==> src/rtl/disp_pkg.sv <==
// disp_pkg: shared types and constants for the display scan controller
package disp_pkg;
    localparam int DIGITS = 4;
    localparam int BCD_W = 4;
    typedef enum logic [2:0] {IDLE, SNAP, CONV_HI, CONV_LO, COMMIT} state_t;
    typedef logic [1:0] idx_t;
    typedef logic [BCD_W-1:0] bcd_t;
endpackage

==> src/rtl/clk_div_tick.sv <==
// clk_div_tick: free-running 0..DIV-1 counter emitting a one-cycle tick on the wrap cycle
module clk_div_tick #(
    parameter int DIV = 4
) (
    input  logic clk,
    input  logic rst_n,
    output logic tick
);
    localparam int W = DIV > 1 ? $clog2(DIV) : 1;
    logic [W-1:0] cnt;
    assign tick = cnt == W'(DIV - 1);
    // count up, return to zero on the tick cycle
    always_ff @(posedge clk)
        if (!rst_n) cnt <= '0;
        else cnt <= tick ? '0 : cnt + 1'b1;
endmodule

==> src/rtl/disp_scan_ctrl.sv <==
// disp_scan_ctrl: sequences shared bin2bcd conversions into a tear-free image and scans it onto a 4-digit display
module disp_scan_ctrl
    import disp_pkg::*;
#(
    parameter int SCAN_DIV  = 100000,
    parameter int UPD_DIV   = 1000000,
    parameter int BLINK_DIV = 50000000,
    parameter bit LZ_BLANK  = 1'b1
) (
    input  logic       clk,
    input  logic       rst_n,
    input  logic [5:0] hours,
    input  logic [5:0] minutes,
    input  logic [5:0] seconds,
    input  logic [5:0] alm_hours,
    input  logic [5:0] alm_minutes,
    input  logic       show_alarm,
    input  logic       show_secs,
    input  logic       blink_en,
    output logic [5:0] conv_in,
    input  logic [2:0] conv_tens,
    input  logic [3:0] conv_ones,
    output logic [3:0] digit_bcd,
    output logic [3:0] digit_sel,
    output logic       dp_n,
    output logic       update_done
);
    state_t state, state_nx;
    logic scan_tick, upd_tick, blink_tick;
    logic [5:0] hi_sel, lo_sel, snap_lo;
    logic snap_secs, img_secs, phase, blank;
    bcd_t [DIGITS-1:0] stage, image;
    idx_t idx;

    clk_div_tick #(.DIV(SCAN_DIV))  u_scan  (.clk(clk), .rst_n(rst_n), .tick(scan_tick));
    clk_div_tick #(.DIV(UPD_DIV))   u_upd   (.clk(clk), .rst_n(rst_n), .tick(upd_tick));
    clk_div_tick #(.DIV(BLINK_DIV)) u_blink (.clk(clk), .rst_n(rst_n), .tick(blink_tick));

    assign hi_sel = show_alarm ? alm_hours : show_secs ? minutes : hours;
    assign lo_sel = show_alarm ? alm_minutes : show_secs ? seconds : minutes;
    assign blank = (blink_en && phase) ||
                   (LZ_BLANK && !img_secs && idx == 2'd3 && image[3] == '0);

    // state register
    always_ff @(posedge clk)
        if (!rst_n) state <= IDLE;
        else state <= state_nx;

    // conversion sequence: tick -> snapshot -> high pair -> low pair -> commit
    always_comb begin
        state_nx = state;
        case (state)
            IDLE:    state_nx = upd_tick ? SNAP : IDLE;
            SNAP:    state_nx = CONV_HI;
            CONV_HI: state_nx = CONV_LO;
            CONV_LO: state_nx = COMMIT;
            default: state_nx = IDLE;
        endcase
    end

    // snapshot operands, stage converter results, commit the whole image at once
    always_ff @(posedge clk)
        if (!rst_n) begin
            conv_in     <= '0;
            snap_lo     <= '0;
            snap_secs   <= 1'b0;
            img_secs    <= 1'b0;
            stage       <= '0;
            image       <= '0;
            update_done <= 1'b0;
        end else begin
            if (state == SNAP) begin
                conv_in   <= hi_sel;
                snap_lo   <= lo_sel;
                snap_secs <= !show_alarm && show_secs;
            end
            if (state == CONV_HI) begin
                stage[3] <= {1'b0, conv_tens};
                stage[2] <= conv_ones;
                conv_in  <= snap_lo;
            end
            if (state == CONV_LO) begin
                stage[1] <= {1'b0, conv_tens};
                stage[0] <= conv_ones;
            end
            if (state == COMMIT) begin
                image    <= stage;
                img_secs <= snap_secs;
            end
            update_done <= state == COMMIT;
        end

    // digit index walks 3->2->1->0 and the blink phase toggles independently of blink_en
    always_ff @(posedge clk)
        if (!rst_n) begin
            idx   <= idx_t'(DIGITS - 1);
            phase <= 1'b0;
        end else begin
            if (scan_tick) idx <= idx - 1'b1;
            if (blink_tick) phase <= !phase;
        end

    // registered drive of anodes, digit value and colon
    always_ff @(posedge clk)
        if (!rst_n) begin
            digit_sel <= 4'b1111;
            digit_bcd <= '0;
            dp_n      <= 1'b1;
        end else begin
            digit_sel <= blank ? 4'b1111 : ~(4'b0001 << idx);
            digit_bcd <= image[idx];
            dp_n      <= !(idx == 2'd2 && !blank);
        end
endmodule

==> config.mk <==
export PLATFORM = ihp-sg13g2
export DESIGN_NAME = disp_scan_ctrl
export DESIGN_NICKNAME = d
export VERILOG_FILES = /design/src/rtl/disp_pkg.sv /design/src/rtl/clk_div_tick.sv /design/src/rtl/disp_scan_ctrl.sv
export SDC_FILE = /design/constraint.sdc
export NUM_CORES = 1
export LEC_CHECK = 0
export BUFFER_PORTS_ARGS = -buffer_cell sg13g2_buf_2
export CAP_MARGIN = 25
export CELL_PAD_IN_SITES_DETAIL_PLACEMENT = 1
export CELL_PAD_IN_SITES_GLOBAL_PLACEMENT = 1
export CORE_MARGIN = 35
export CORE_UTILIZATION = 43
export CTS_CLUSTER_SIZE = 5
export DETAILED_ROUTE_END_ITERATION = 6
export GPL_TIMING_DRIVEN = 0
export HOLD_SLACK_MARGIN = 0.1
export PLACE_DENSITY_LB_ADDON = 0.1
export SLEW_MARGIN = 25
export SYNTH_ARGS = -nofsm -noshare
export SYNTH_HDL_FRONTEND = slang
export SYNTH_SLANG_ARGS = --single-unit
==> constraint.sdc <==
create_clock -name clk -period 1.1 [get_ports clk]
set_input_delay 0.165 -clock clk [delete_from_list [all_inputs] [get_ports clk]]
set_output_delay 0.165 -clock clk [all_outputs]
set_load 0.005 [all_outputs]
==> ihp-sg13g2_excerpts/config.mk <==
# From ihp-sg13g2/config.mk (excerpt)
# A value set with ?= is a default, which the design's own settings replace.
export DONT_USE_CELLS += \
sg13g2_lgcp_1 \
sg13g2_sighold \
sg13g2_slgcp_1 \
sg13g2_dfrbp_2
export CORE_MARGIN ?= 17.5
export PLACE_DENSITY ?= 0.65
export MIN_ROUTING_LAYER    ?= Metal2
export MAX_ROUTING_LAYER    ?= Metal5
==> ihp-sg13g2_excerpts/tech.lef <==
# From ihp-sg13g2/lef/sg13g2_tech.lef (excerpt)
LAYER Metal1
  TYPE ROUTING ;
  DIRECTION HORIZONTAL ;
  PITCH 0.42 ;
  WIDTH 0.16 ;
END Metal1
LAYER Metal2
  TYPE ROUTING ;
  DIRECTION VERTICAL ;
  PITCH 0.48 ;
  WIDTH 0.20 ;
END Metal2
LAYER Metal3
  TYPE ROUTING ;
  DIRECTION HORIZONTAL ;
  PITCH 0.42 ;
  WIDTH 0.20 ;
END Metal3
LAYER Metal4
  TYPE ROUTING ;
  DIRECTION VERTICAL ;
  PITCH 0.48 ;
  WIDTH 0.20 ;
END Metal4
LAYER Metal5
  TYPE ROUTING ;
  DIRECTION HORIZONTAL ;
  PITCH 0.42 ;
  WIDTH 0.20 ;
END Metal5
# From ihp-sg13g2/lef/sg13g2_stdcell.lef (excerpt)
SITE CoreSite
  CLASS CORE ;
  SIZE 0.48 BY 3.78 ;
END CoreSite
==> ihp-sg13g2_excerpts/setRC.tcl <==
# From ihp-sg13g2/setRC.tcl (excerpt)
# kohm/um and pF/um, for estimates until the routed wires are extracted.
set_layer_rc -layer Metal2 -resistance 2.53519E-03 -capacitance 1.69121E-04
set_layer_rc -layer Metal3 -resistance 1.54329E-03 -capacitance 1.82832E-04
set_layer_rc -layer Metal4 -resistance 6.31424E-04 -capacitance 1.66454E-04
set_layer_rc -layer Metal5 -resistance 6.84051E-04 -capacitance 8.57431E-05
set_wire_rc -signal -resistance 2.07259E-03 -capacitance 1.73072E-04
set_wire_rc -clock -resistance 2.48603E-03 -capacitance 1.44812E-04
==> ihp-sg13g2_excerpts/cells.lib <==
/* Excerpt of the cell library that the flow read, with its values unchanged. It holds, for a
   selection of cell families, the type with the most total area after synthesis (run 1). It also
   covers part of the worst setup path after synthesis (run 1). Delay tables are given for some arcs
   of that path, cut to the rows and columns near its slews and loads. Where several tables fit an
   arc's edges, the slowest sets its delay; tables that set no delay on this path are left out.
   Everything else is left out. */
/* ihp-sg13g2/lib/sg13g2_stdcell_typ_1p20V_25C.lib */
library (sg13g2_stdcell_typ_1p20V_25C) {
  delay_model : table_lookup;
  capacitive_load_unit (1,pf);
  leakage_power_unit : "1pW";
  time_unit : "1ns";
  voltage_unit : "1V";
  input_threshold_pct_fall : 50;
  input_threshold_pct_rise : 50;
  nom_temperature : 25;
  nom_voltage : 1.2;
  output_threshold_pct_fall : 50;
  output_threshold_pct_rise : 50;
  slew_lower_threshold_pct_fall : 20;
  slew_lower_threshold_pct_rise : 20;
  slew_upper_threshold_pct_fall : 80;
  slew_upper_threshold_pct_rise : 80;
  operating_conditions (sg13g2_stdcell_typ_1p20V_25C) {
    process : 1;
    temperature : 25;
    voltage : 1.2;
  }
  lu_table_template (TIMING_DELAY_7x7ds1) {
    variable_1 : input_net_transition;
    variable_2 : total_output_net_capacitance;
  }
  cell (sg13g2_a21oi_1) {
    area : 9.072;
    cell_leakage_power : 114.477;
    pin (Y) {
      direction : "output";
      function : "!((A1*A2)+B1)";
      max_capacitance : 0.3;
    }
    pin (A1) {
      direction : "input";
      capacitance : 0.00301392;
      rise_capacitance : 0.00298592;
      fall_capacitance : 0.00304192;
    }
    pin (A2) {
      direction : "input";
      capacitance : 0.00304949;
      rise_capacitance : 0.00309582;
      fall_capacitance : 0.00300316;
    }
    pin (B1) {
      direction : "input";
      capacitance : 0.00287829;
      rise_capacitance : 0.0029488;
      fall_capacitance : 0.00280779;
    }
  }
  cell (sg13g2_and4_1) {
    area : 14.5152;
    pin (X) {
      direction : "output";
      function : "(A*B*C*D)";
      max_capacitance : 0.3;
      timing () {
        related_pin : "B";
        timing_sense : positive_unate;
        timing_type : combinational;
        cell_rise (TIMING_DELAY_7x7ds1) {
          index_1 ("0.0186, 0.0966, 0.174");
          index_2 ("0.001, 0.0234");
          values ( \
            "0.127583, 0.210797", \
            "0.157046, 0.240545", \
            "0.18056, 0.26552" \
          );
        }
      }
    }
    pin (A) {
      direction : "input";
      capacitance : 0.00236977;
      rise_capacitance : 0.0023564;
      fall_capacitance : 0.00238314;
    }
    pin (B) {
      direction : "input";
      capacitance : 0.00249579;
      rise_capacitance : 0.00253026;
      fall_capacitance : 0.00246131;
    }
    pin (C) {
      direction : "input";
      capacitance : 0.00249119;
      rise_capacitance : 0.00253497;
      fall_capacitance : 0.00244741;
    }
    pin (D) {
      direction : "input";
      capacitance : 0.00249915;
      rise_capacitance : 0.00255237;
      fall_capacitance : 0.00244592;
    }
  }
  cell (sg13g2_buf_8) {
    area : 23.5872;
    pin (X) {
      direction : "output";
      function : "A";
      max_capacitance : 2.4;
      timing () {
        related_pin : "A";
        timing_sense : positive_unate;
        timing_type : combinational;
        cell_rise (TIMING_DELAY_7x7ds1) {
          index_1 ("0.0186, 0.0966");
          index_2 ("0.001, 0.1872");
          values ( \
            "0.0558704, 0.128711", \
            "0.0936785, 0.167695" \
          );
        }
      }
    }
    pin (A) {
      direction : "input";
      capacitance : 0.00856578;
      rise_capacitance : 0.00870885;
      fall_capacitance : 0.00842272;
    }
  }
  cell (sg13g2_dfrbpq_1) {
    area : 48.9888;
    cell_leakage_power : 510.516;
    pin (Q) {
      direction : "output";
      function : "IQ";
      max_capacitance : 0.3;
      timing () {
        related_pin : "CLK";
        timing_sense : non_unate;
        timing_type : rising_edge;
        cell_rise (TIMING_DELAY_7x7ds1) {
          index_1 ("0.0186, 0.0966, 0.174");
          index_2 ("0.001, 0.0234");
          values ( \
            "0.156312, 0.221556", \
            "0.193883, 0.259702", \
            "0.219552, 0.28525" \
          );
        }
      }
    }
    pin (CLK) {
      direction : "input";
      capacitance : 0.00276968;
      rise_capacitance : 0.00296935;
      fall_capacitance : 0.00253673;
    }
    pin (D) {
      direction : "input";
      capacitance : 0.00141962;
      rise_capacitance : 0.00140953;
      fall_capacitance : 0.00142972;
    }
    pin (RESET_B) {
      direction : "input";
      capacitance : 0.00508666;
      rise_capacitance : 0.00509659;
      fall_capacitance : 0.00507838;
    }
    ff (IQ,IQN) {
      clear : "RESET_B'";
      clocked_on : "CLK";
      next_state : "D";
    }
  }
  cell (sg13g2_mux2_1) {
    area : 18.144;
    pin (X) {
      direction : "output";
      function : "(!S*A0)+(S*A1)";
      max_capacitance : 0.3;
      timing () {
        related_pin : "S";
        timing_sense : negative_unate;
        timing_type : combinational;
        when : "(A0 * !A1)";
        cell_fall (TIMING_DELAY_7x7ds1) {
          index_1 ("0.0186, 0.0966, 0.174");
          index_2 ("0.001, 0.0234");
          values ( \
            "0.138607, 0.204684", \
            "0.171992, 0.237997", \
            "0.193266, 0.259153" \
          );
        }
      }
    }
    pin (A0) {
      direction : "input";
      capacitance : 0.00278055;
      rise_capacitance : 0.00282301;
      fall_capacitance : 0.00273808;
    }
    pin (A1) {
      direction : "input";
      capacitance : 0.00288461;
      rise_capacitance : 0.0029269;
      fall_capacitance : 0.00284232;
    }
    pin (S) {
      direction : "input";
      capacitance : 0.00505031;
      rise_capacitance : 0.00509659;
      fall_capacitance : 0.00500403;
    }
  }
  cell (sg13g2_nand2_1) {
    area : 7.2576;
    cell_leakage_power : 81.2456;
    pin (Y) {
      direction : "output";
      function : "!(A*B)";
      max_capacitance : 0.3;
      timing () {
        related_pin : "B";
        timing_sense : negative_unate;
        timing_type : combinational;
        cell_fall (TIMING_DELAY_7x7ds1) {
          index_1 ("0.0186, 0.0966");
          index_2 ("0.001, 0.0234");
          values ( \
            "0.0350609, 0.128175", \
            "0.0596944, 0.16506" \
          );
        }
      }
    }
    pin (A) {
      direction : "input";
      capacitance : 0.00288593;
      rise_capacitance : 0.00292764;
      fall_capacitance : 0.00284422;
    }
    pin (B) {
      direction : "input";
      capacitance : 0.00297812;
      rise_capacitance : 0.00309603;
      fall_capacitance : 0.0028602;
    }
  }
  cell (sg13g2_nor2_1) {
    area : 7.2576;
    cell_leakage_power : 82.9235;
    pin (Y) {
      direction : "output";
      function : "!(A+B)";
      max_capacitance : 0.3;
    }
    pin (A) {
      direction : "input";
      capacitance : 0.00304068;
      rise_capacitance : 0.00301218;
      fall_capacitance : 0.00306918;
    }
    pin (B) {
      direction : "input";
      capacitance : 0.00291906;
      rise_capacitance : 0.00299277;
      fall_capacitance : 0.00284534;
    }
  }
  cell (sg13g2_nor2b_1) {
    area : 9.072;
    pin (Y) {
      direction : "output";
      function : "!(A+!B_N)";
      max_capacitance : 0.3;
      timing () {
        related_pin : "B_N";
        timing_sense : positive_unate;
        timing_type : combinational;
        cell_rise (TIMING_DELAY_7x7ds1) {
          index_1 ("0.0966, 0.174, 0.3294, 0.6408");
          index_2 ("0.001, 0.0234");
          values ( \
            "0.105429, 0.236985", \
            "0.126989, 0.258726", \
            "0.15766, 0.290193", \
            "0.199678, 0.335331" \
          );
        }
      }
    }
    pin (A) {
      direction : "input";
      capacitance : 0.00292348;
      rise_capacitance : 0.00299738;
      fall_capacitance : 0.00284958;
    }
    pin (B_N) {
      direction : "input";
      capacitance : 0.00226593;
      rise_capacitance : 0.00229613;
      fall_capacitance : 0.00223574;
    }
  }
  cell (sg13g2_nor4_1) {
    area : 10.8864;
    pin (Y) {
      direction : "output";
      function : "!(A+B+C+D)";
      max_capacitance : 0.3;
      timing () {
        related_pin : "A";
        timing_sense : negative_unate;
        timing_type : combinational;
        cell_rise (TIMING_DELAY_7x7ds1) {
          index_1 ("0.0186, 0.0966");
          index_2 ("0.001, 0.0234");
          values ( \
            "0.11587, 0.382602", \
            "0.141161, 0.408673" \
          );
        }
      }
    }
    pin (A) {
      direction : "input";
      capacitance : 0.00298675;
      rise_capacitance : 0.0029524;
      fall_capacitance : 0.00302109;
    }
    pin (B) {
      direction : "input";
      capacitance : 0.003003;
      rise_capacitance : 0.00299387;
      fall_capacitance : 0.00301212;
    }
    pin (C) {
      direction : "input";
      capacitance : 0.00297233;
      rise_capacitance : 0.00298617;
      fall_capacitance : 0.00295848;
    }
    pin (D) {
      direction : "input";
      capacitance : 0.00283259;
      rise_capacitance : 0.00292446;
      fall_capacitance : 0.00274073;
    }
  }
  cell (sg13g2_xor2_1) {
    area : 14.5152;
    cell_leakage_power : 184.817;
    pin (X) {
      direction : "output";
      function : "(A^B)";
      max_capacitance : 0.3;
    }
    pin (A) {
      direction : "input";
      capacitance : 0.00574527;
      rise_capacitance : 0.00581365;
      fall_capacitance : 0.00567688;
    }
    pin (B) {
      direction : "input";
      capacitance : 0.00513561;
      rise_capacitance : 0.00521677;
      fall_capacitance : 0.00505445;
    }
  }
}
* Cells and area after synthesis (run 1), for the excerpt's cell types
** Cells by type
- dfrbpq_1 :: count 121, area of all instances 5927.6 µm²
- nand2_1 :: count 84, area of all instances 609.6 µm²
- nor2_1 :: count 79, area of all instances 573.4 µm²
- a21oi_1 :: count 61, area of all instances 553.4 µm²
- xor2_1 :: count 30, area of all instances 435.5 µm²
- nor2b_1 :: count 19, area of all instances 172.4 µm²
- buf_8 :: count 6, area of all instances 141.5 µm²
- and4_1 :: count 5, area of all instances 72.6 µm²
- nor4_1 :: count 6, area of all instances 65.3 µm²
- mux2_1 :: count 1, area of all instances 18.1 µm²
- types not in the excerpt (20) :: count 213, area of all instances 2235.1 µm²
- total :: count 625, area of all instances 10804.5 µm²

* Worst setup path after synthesis (run 1), arc by arc
No wires, ideal clock.
** Launch
- Path kind :: register to register
- Launch clock arrival :: 0.0000 ns
** Arc by arc
- dfrbpq_1 :: arc CLK->Q, edges rise->rise, input slew 0.0000 ns, fanout 4, output load 0.0138 pF, arc delay 0.1847 ns, output arrival 0.1847 ns
- and4_1 :: arc B->X, edges rise->rise, input slew 0.0665 ns, fanout 1, output load 0.0087 pF, arc delay 0.1744 ns, output arrival 0.3591 ns
- buf_8 :: arc A->X, edges rise->rise, input slew 0.0610 ns, fanout 7, output load 0.0236 pF, arc delay 0.0854 ns, output arrival 0.4444 ns
- nand2_1 :: arc B->Y, edges rise->fall, input slew 0.0272 ns, fanout 2, output load 0.0081 pF, arc delay 0.0676 ns, output arrival 0.5120 ns
- nor4_1 :: arc A->Y, edges fall->rise, input slew 0.0667 ns, fanout 3, output load 0.0068 pF, arc delay 0.2011 ns, output arrival 0.7132 ns
- nor2b_1 :: arc B_N->Y, edges rise->rise, input slew 0.1794 ns, fanout 2, output load 0.0074 pF, arc delay 0.1654 ns, output arrival 0.8786 ns
- mux2_1 :: arc S->X, edges rise->fall, input slew 0.0930 ns, fanout 1, output load 0.0014 pF, arc delay 0.1717 ns, output arrival 1.0502 ns
** End of the path
- Arrival time :: 1.0502 ns
- Required time :: 0.9781 ns
- Path slack :: -0.0722 ns

==> reports/qor.csv, run 1 <==
metric,value,unit
outcome,"complete, but fails checks",
violations,"fanout limit, setup timing",
top_level_ports,58,
grt_pass1_wl,36.6,mm
p_leak,576,nW
critPathCaptureType,flop,
dieWidth,229,um
hold_class,primary input to flop,
synth_area,10800,um^2
synth_seq_cells,121,
cts_tree,built,
yosysTopAreaCell,dfrbpq_1,
grt_overflow,0,
cts_root_buf,buf_8,
coreArea,24500,um^2
drtIter0Drc,206,
synth_ff_type,dfrbpq_1,
final_nets,1009,
die_area,52200,um^2
cp_common_cell,nand4_1,
postSynthCellCount,625,
synth.top_cell.area_share,54.9,%
crit_required,1350,ps
syn_to_final_growth,43.5,%
dp_hpwl,16.3,mm
fin_skew,7.75,ps
drtPass1Iterations,4,
crit_path_max_fanout,5,
tap-cell-count,0,
grt_start_max_net_pins,17,
ir_drop,24200,uV
report.final.slew_viol_count,0,
portBuffers,54,
antennaDiodeCount,0,
drv_fanout,1,
max_stage_delay,210,ps
layout_commonest_cell,tiehi,
fillers,1557,
grt_setup_unrepaired,true,
path_clk_slew,30,ps
grt_pass1_vias,5574,
clockBufferDepth,3,
dp_cells,824,
fmax,802,MHz
cts_sinks,121,
drc,0,
wl,24.3,mm
finalHoldViolCount,0,
worstSetupPathType,flop to flop,
insertion_delay,370,ps
via_per_inst,5.35,
antenna_found_initial,0,
initial_core_util,44.0,%
vias,5201,
fin_crit_sh,113,%
power,12.4,mW
period_minus_slack,1250,ps
numCtsBuffers,49,
r2r_slack,-150,ps
h-tree-depth,5,
drv_cap,0,
wl_per_cell,25.0,um
grt_usage,6.05,%
critPathSlowestCell,nand4_1,
setup_viol,44,
arrival,1500,ps
path_cells,nand4_1 > buf_2 > buf_8 > nor2_1 > nand4_1 > xor2_1 > nor2_2,
num_rows,41,
place_congestion,0.523,
synth.distinct_cells,30,
powerDensity,801,nW/um^2
cp-start-kind,flop,
syn_avg_cell_area,17.3,um^2
drive_gt1_share,25.9,%
setup_ws,-147,ps
fp.dieH,229,um
ys_warn_count,1,
synthTopCellsByArea,"dfrbpq_1, nand2_1, nor2_1",
final-instance-count-excl-fill,973,
final_core_util,63.1,%
yosysSeqAreaShare,54.9,%
tightest_slew,234,ps
slew_headroom,90.7,%
ant_nets,0,
final_cell_mix,"tiehi, dfrbpq_1, buf_1",
==> repair_timing <==
action	4_1_cts	5_1_grt
setup buffers	60	31
setup endpoints to repair	93	98
hold buffers	19	0
hold endpoints to repair	28	0
resized for setup	111	41
pin swaps	58	33
==> worst max-delay path: cells and delay by family (launching register included) <==
family	cells	cell delay (ps)
xor gates and xnor gates	1	160
buffers and inverters	2	220
DFF	1	190
and+or+nand+nor	4	560
==> state kept, by name (all words and copies together), names as in the netlist, 2 cells and up <==
name and count:
snap_lo 6, digit_bcd 4, u_scan.cnt 17, idx 2
conv_in 6, state 3, digit_sel 4, image 14
u_upd.cnt 20, u_blink.cnt 26, stage 14
==> per-stage QoR <==
stage | instance area, um^2 | setup slack, ps | hold slack (ps) | TNS (ps)
2_1_floorplan | 11700 | -20.3 | 258 | -143
6_report | 15500 | -147 | 117 | -3710
4_1_cts | 15300 | -152 | 102 | -4310
5_1_grt | 15500 | -244 | 108 | -7660
3_5_place_dp | 12400 | -592 | 287 | -26850
3_3_place_gp | 12200 | -264 | 268 | -9590
==> cell type report <==
| type | instances | area (um^2) | area share, % |
|---|---|---|---|
| clock inverters | 7 | 38.1 | 0.246 |
| repair buffers | 177 | 1960 | 12.7 |
| inverters | 13 | 70.8 | 0.456 |
| clock buffers | 50 | 1510 | 9.75 |
| multi-input cells | 449 | 4690 | 30.3 |
| plain buffers | 35 | 390 | 2.52 |
| tie cells | 121 | 878 | 5.66 |
| flip-flops and latches | 121 | 5960 | 38.4 |
==> final timing paths <==
path | cells past startpoint | start | to
setup / recovery | 7 | u_upd.cnt[2]$_SDFF_PP0_ | u_upd.cnt[11]$_SDFF_PP0_
hold / removal | 5 | seconds[2] | snap_lo[2]$_SDFFE_PN0P_
setup reg to reg | 7 | u_upd.cnt[2]$_SDFF_PP0_ | u_upd.cnt[11]$_SDFF_PP0_
hold reg to reg | 2 | stage[4]$_SDFFE_PN0P_ | image[4]$_SDFFE_PN0P_
==> synth_stat cells, drive strengths merged (3+ instances only) <==
cell	number
a21oi	61
a22oi	7
and2	6
and4	5
buf	41
dfrbpq	121
inv	13
mux4	3
nand2	85
nand2b	31
nand3	28
nand3b	5
nand4	18
nor2	79
nor2b	19
nor3	9
nor4	11
o21ai	17
or2	5
xnor2	27
xor2	30
==> layer usage <==
layer	wire length, um	up-vias	GRT usage [%]
Metal4	352	0	0
Metal2	14300	2394	16.0
Metal5	0	-	0
Metal1	-	2762	-
Metal3	9650	45	8.96
==> where the power goes <==
| group | internal, mW | total [mW] | switching, mW |
|---|---|---|---|
| combinational | 0.191 | 0.404 | 0.213 |
| clock | 4.33 | 6.04 | 1.71 |
| sequential | 5.97 | 5.98 | 0.0124 |
==> cells by family (layout without fill, tap and decap cells) <==
kind of cell / Yosys count / after routing / share of synthesized area [%]
AND/OR/NAND/NOR: 303 / 303 / 24.3
flip-flops: 121 / 121 / 54.9
AO/OA/AOI/OAI: 85 / 85 / 7.25
XOR/XNOR: 57 / 57 / 7.66
buffers and inverters: 54 / 282 / 4.63
multiplexers: 4 / 4 / 1.23
other: 1 / 121 / 0.0672
Note: power is estimated with default switching activity, not from simulation.
==> run 2: changes to the inputs <==
--- a/config.mk
+++ b/config.mk
@@ -10,7 +10,7 @@
 export CELL_PAD_IN_SITES_DETAIL_PLACEMENT = 1
 export CELL_PAD_IN_SITES_GLOBAL_PLACEMENT = 1
 export CORE_MARGIN = 35
-export CORE_UTILIZATION = 43
+export CORE_UTILIZATION = 48
 export CTS_CLUSTER_SIZE = 5
 export DETAILED_ROUTE_END_ITERATION = 6
 export GPL_TIMING_DRIVEN = 0
==> constraint.sdc (replaced) <==
create_clock -name clk -period 1.2 [get_ports clk]
set_input_delay 0.18 -clock clk [delete_from_list [all_inputs] [get_ports clk]]
set_output_delay 0.18 -clock clk [all_outputs]
set_load 0.005 [all_outputs]
==> reports/qor.csv, run 2 (synthesized netlist as in run 1, its figures left out) <==
metric,value,unit,change
setup_ws,-43.2,ps,+104 ps
vias,5466,,+5.1%
cp_common_cell,buf_2,,
fmax,804,MHz,+0.30%
cts_tree,built,,
violations,"fanout limit, setup timing",,
dieWidth,220,um,-3.7%
drt-metal2-wl,16.2,mm,+14%
crit_required,1440,ps,+90 ps
antennaDiodeCount,0,,unchanged
coreArea,21500,um^2,-12%
tap-cell-count,0,,unchanged
grt_setup_unrepaired,true,,
grt_pass1_vias,5464,,-2.0%
final_core_util,69.9,%,+6.8 points
period_minus_slack,1240,ps,-3.73 ps
layout_commonest_cell,tiehi,,
fp.dieH,220,um,-3.7%
final_nets,984,,-2.5%
grt_usage,6.65,%,+0.59 points
r2r_slack,-40,ps,+100 ps
slew_headroom,90.5,%,-0.15 points
outcome,"complete, but fails checks",,
critPathSlowestCell,dfrbpq_1,,
fin_hold_ws,111,ps,-6.03 ps
top_level_ports,58,,unchanged
crit_path_max_fanout,5,,unchanged
via_per_inst,5.77,,+8.0%
initial_core_util,50.2,%,+6.2 points
fin_crit_sh,104,%,-9.8 points
ir_drop,19100,uV,-21%
final_cell_area,15000,um^2,-3.0%
drive_gt1_share,22.9,%,-3.0 points
place_congestion,0.533,,+1.9%
report.final.slew_viol_count,0,,unchanged
critPathCaptureType,flop,,
drc,0,,unchanged
cts_sinks,121,,unchanged
path_clk_slew,20,ps,about the same
finalHoldViolCount,0,,unchanged
syn_to_final_growth,39.2,%,
ant_nets,0,,unchanged
die_area,48400,um^2,-7.3%
postPlaceCellArea,12300,um^2,-0.38%
drtPass1Iterations,4,,unchanged
numCtsBuffers,49,,unchanged
p_leak,405,nW,-30%
drtIter0Drc,292,,+42%
cts_root_buf,buf_8,,
grt_overflow,0,,unchanged
cp-start-kind,flop,,
grt_start_max_net_pins,17,,unchanged
num_rows,38,,-7.3%
insertion_delay,370,ps,about the same
grt_pass1_wl,37.5,mm,+2.5%
tightest_slew,238,ps,+3.86 ps
final_cell_mix,"tiehi, dfrbpq_1, nand2_1, buf_1, buf_2",,
dp_hpwl,16.9,mm,+3.7%
setup_tns,-470,ps,+3240 ps
top_register,u_blink.cnt,,
setup_viol,29,,-34%
largest_reg_flops,26,,unchanged
wl,27.5,mm,+13%
clockBufferDepth,3,,unchanged
fin_skew,10.1,ps,+2.34 ps
drv_cap,0,,unchanged
wl_metal4,822,um,+130%
portBuffers,54,,unchanged
h-tree-depth,5,,unchanged
crit_buf_inv,4,,+2
worstSetupPathType,flop to flop,,
hold_class,primary input to flop,,
max_stage_delay,190,ps,-20 ps
reg_top3,"u_blink.cnt (26), u_upd.cnt (20), u_scan.cnt (17)",,
antenna_found_initial,0,,unchanged
arrival,1480,ps,-20 ps
wl_per_cell,29.0,um,+16%
drv_fanout,1,,unchanged
wl_metal3,10.4,mm,+8.3%
critical_path.top_delay_family,buffers and inverters,,
path_cells,buf_8 > nand4_1 > buf_4 > nor4_2 > buf_2 > buf_2 > nand2_2 > xor2_1 > nor2_2,,
powerDensity,760,nW/um^2,-5.2%
==> run 2: metal layers <==
layer | GRT usage [%] | share of wire (%)
Metal2 | 17.7 | 59
Metal3 | 9.67 | 38
Metal4 | 0.0178 | 3.0
Metal5 | 0 | 0.025
==> run 2: final timing paths <==
kind | endpoint | cells after the start | start
max | u_blink.cnt[13]$_SDFF_PP0_ | 9 | u_blink.cnt[7]$_SDFF_PP0_
min | conv_in[3]$_SDFFE_PN0P_ | 5 | alm_hours[3]
min reg2reg | image[14]$_SDFFE_PN0P_ | 2 | stage[14]$_SDFFE_PN0P_
max reg2reg | u_blink.cnt[13]$_SDFF_PP0_ | 9 | u_blink.cnt[7]$_SDFF_PP0_
==> run 2: stage by stage <==
step	setup WS (ps)	instances	total power [mW]
4_1_cts	-71.7	914	11.4
3_3_place_gp	-136	799	5.74
3_5_place_dp	-526	824	5.77
5_1_grt	-133	947	11.7
2_1_floorplan	27.8	745	5.67
6_report	-43.2	947	11.4
==> run 2: layout make-up <==
type / count / area (um^2)
Tie cell: 121 / 878
Clock inverter: 7 / 38.1
Fill cell: 1336 / 6470
Buffer: 33 / 363
Timing Repair Buffer: 154 / 1620
Inverter: 13 / 70.8
Sequential cell: 121 / 5960
Clock buffer: 49 / 1500
Multi-Input combinational cell: 449 / 4610
==> run 2: worst register-to-register path: stages (launching register included) <==
cell	delay (ps)
dfrbpq_1	190
buf_8	80
nand4_1	120
buf_4	120
nor4_2	140
buf_2	130
buf_2	100
nand2_2	60
xor2_1	110
nor2_2	70
==> run 2: power breakdown <==
group          internal, mW  total, mW  switching [mW]
Combinational         0.151      0.351           0.200
Clock                  3.96       5.60            1.64
Sequential             5.47       5.48          0.0122
==> run 2: timing repair <==
item,CTS,global route
setup endpoints to repair,76,77
setup buffers,26,39
hold buffers,13,0
endpoints found under the hold margin,22,0
pin swaps,28,31
resized for setup,58,57
==> run 3: changes to the inputs <==
--- a/config.mk
+++ b/config.mk
@@ -8,9 +8,9 @@
 export BUFFER_PORTS_ARGS = -buffer_cell sg13g2_buf_2
 export CAP_MARGIN = 25
 export CELL_PAD_IN_SITES_DETAIL_PLACEMENT = 1
-export CELL_PAD_IN_SITES_GLOBAL_PLACEMENT = 1
+export CELL_PAD_IN_SITES_GLOBAL_PLACEMENT = 2
 export CORE_MARGIN = 35
-export CORE_UTILIZATION = 48
+export CORE_UTILIZATION = 40
 export CTS_CLUSTER_SIZE = 5
 export DETAILED_ROUTE_END_ITERATION = 6
 export GPL_TIMING_DRIVEN = 0
==> reports/qor.csv, run 3 (synthesized netlist as in run 1, its figures left out) <==
metric,value,unit,change
drtPass1Iterations,4,,unchanged
postPlaceCellArea,12300,um^2,unchanged
crit_required,1440,ps,about the same
fin_crit_sh,105,%,+1.9 points
vias,4926,,-9.9%
h-tree-depth,5,,unchanged
antennaDiodeCount,0,,unchanged
dieWidth,234,um,+6.5%
final_cell_mix,"tiehi, dfrbpq_1, nand2_1",,
coreArea,26100,um^2,+21%
setup_tns,-642,ps,-172 ps
final_cell_area,15000,um^2,-0.16%
wl,23.3,mm,-15%
period_minus_slack,1270,ps,+22.5 ps
wl_per_cell,24.8,um,-15%
path_clk_slew,20,ps,about the same
syn_to_final_growth,39.0,%,
grt_setup_unrepaired,true,,
hold_class,primary input to flop,,
drv_cap,0,,unchanged
setup_viol,15,,-48%
ir_drop,14400,uV,-25%
power,11.4,mW,-0.71%
fin_skew,5.13,ps,-4.96 ps
drv_fanout,1,,unchanged
crit_path_max_fanout,5,,unchanged
cp-start-kind,flop,,
top_register,u_blink.cnt,,
insertion_delay,370,ps,about the same
worstSetupPathType,flop to flop,,
tightest_slew,245,ps,+7.15 ps
num_rows,42,,+11%
fp.dieH,234,um,+6.5%
layout_commonest_cell,tiehi,,
largest_reg_flops,26,,unchanged
report.final.slew_viol_count,0,,unchanged
initial_core_util,41.5,%,-8.8 points
place_congestion,0.494,,-7.3%
clockBufferDepth,3,,unchanged
finalHoldViolCount,0,,unchanged
outcome,"complete, but fails checks",,
final_nets,978,,-0.61%
drtIter0Drc,151,,-48%
cts_tree,built,,
grt_start_max_net_pins,17,,unchanged
drc,0,,unchanged
violations,"fanout limit, setup timing",,
ant_nets,0,,unchanged
cts_root_buf,buf_8,,
numCtsBuffers,49,,unchanged
reg_top3,"u_blink.cnt (26), u_upd.cnt (20), u_scan.cnt (17)",,
grt_pass1_wl,35.7,mm,-4.9%
antenna_found_initial,0,,unchanged
final_core_util,57.6,%,-12 points
top_level_ports,58,,unchanged
portBuffers,54,,unchanged
drive_gt1_share,22.2,%,-0.70 points
powerDensity,756,nW/um^2,-0.56%
dp_hpwl,16.5,mm,-2.5%
setup_ws,-65.7,ps,-22.5 ps
arrival,1510,ps,+30 ps
die_area,54900,um^2,+13%
critPathCaptureType,flop,,
tap-cell-count,0,,unchanged
slew_headroom,90.2,%,-0.29 points
grt_overflow,0,,unchanged
grt_usage,5.58,%,-1.1 points
cts_sinks,121,,unchanged
p_leak,701,nW,+73%
fmax,790,MHz,-1.8%
via_per_inst,5.23,,-9.3%
grt_pass1_vias,5394,,-1.3%
-- run 3: cell types whose count changed in the layout (fill, tap and decap cells not counted), moves of 3 or more --
cell | before | now
buf_1 | 80 | 71
buf_2 | 72 | 69
buf_8 | 43 | 46
dfrbpq_1 | 103 | 106
dfrbpq_2 | 18 | 15
dlygate4sd3_1 | 13 | 19
nor2_1 | 53 | 50
nor2_2 | 26 | 29
-- run 3: critical path: stages, from the launching register on --
cell and delay, ps:
dfrbpq_2 200, nand4_1 130, buf_4 120, buf_1 80, buf_2 90, or2_2 180
or2_1 160, o21ai_1 100, a21oi_1 80
-- run 3: metal layers --
metal / vias to the layer above / wire (um) / GRT usage, %
Metal1: 2691 / - / -
Metal2: 2204 / 13700 / 14.4
Metal3: 31 / 9460 / 8.45
Metal4: 0 / 158 / 0.0389
Metal5: - / 0 / 0
-- run 3: path summary, 6_finish.rpt --
kind	startpoint	end	slack, ps	depth (start not counted)
worst max register to register	u_blink.cnt[2]$_SDFF_PP0_	u_blink.cnt[24]$_SDFF_PP0_	-70	8
worst min-delay path	alm_hours[3]	conv_in[3]$_SDFFE_PN0P_	120	5
worst max-delay path	u_blink.cnt[2]$_SDFF_PP0_	u_blink.cnt[24]$_SDFF_PP0_	-70	8
worst min register to register	u_scan.cnt[0]$_SDFF_PP0_	u_scan.cnt[0]$_SDFF_PP0_	280	1
-- run 3: power breakdown --
group | internal (mW) | switching [mW]
Combinational | 0.160 | 0.178
Sequential | 5.47 | 0.0137
Clock | 3.96 | 1.57
-- run 3: through the flow --
step	setup slack [ps]	hold WS, ps	instances
after floorplan	27.8	273	745
after detailed placement	-513	291	824
final	-65.7	125	941
after global placement	-194	286	799
after CTS	-81.1	107	925
after global routing	-190	113	941
-- run 3: final cells by class --
cell class / instances / area [um^2]
flip-flops and latches: 121 / 5950
repair buffers: 145 / 1590
fillers: 1703 / 11000
tie cells: 121 / 878
inverters: 13 / 70.8
multi-input cells: 449 / 4590
clock inverters: 7 / 38.1
clock buffers: 49 / 1500
plain buffers: 36 / 390
-- run 3: timing repair --
| item | 4_1_cts | 5_1_grt |
|---|---|---|
| setup buffers | 32 | 22 |
| endpoints found under the hold margin | 27 | 0 |
| pin swaps | 24 | 42 |
| gates resized for setup | 58 | 52 |
| setup endpoints to repair | 69 | 91 |
| hold buffers | 19 | 0 |
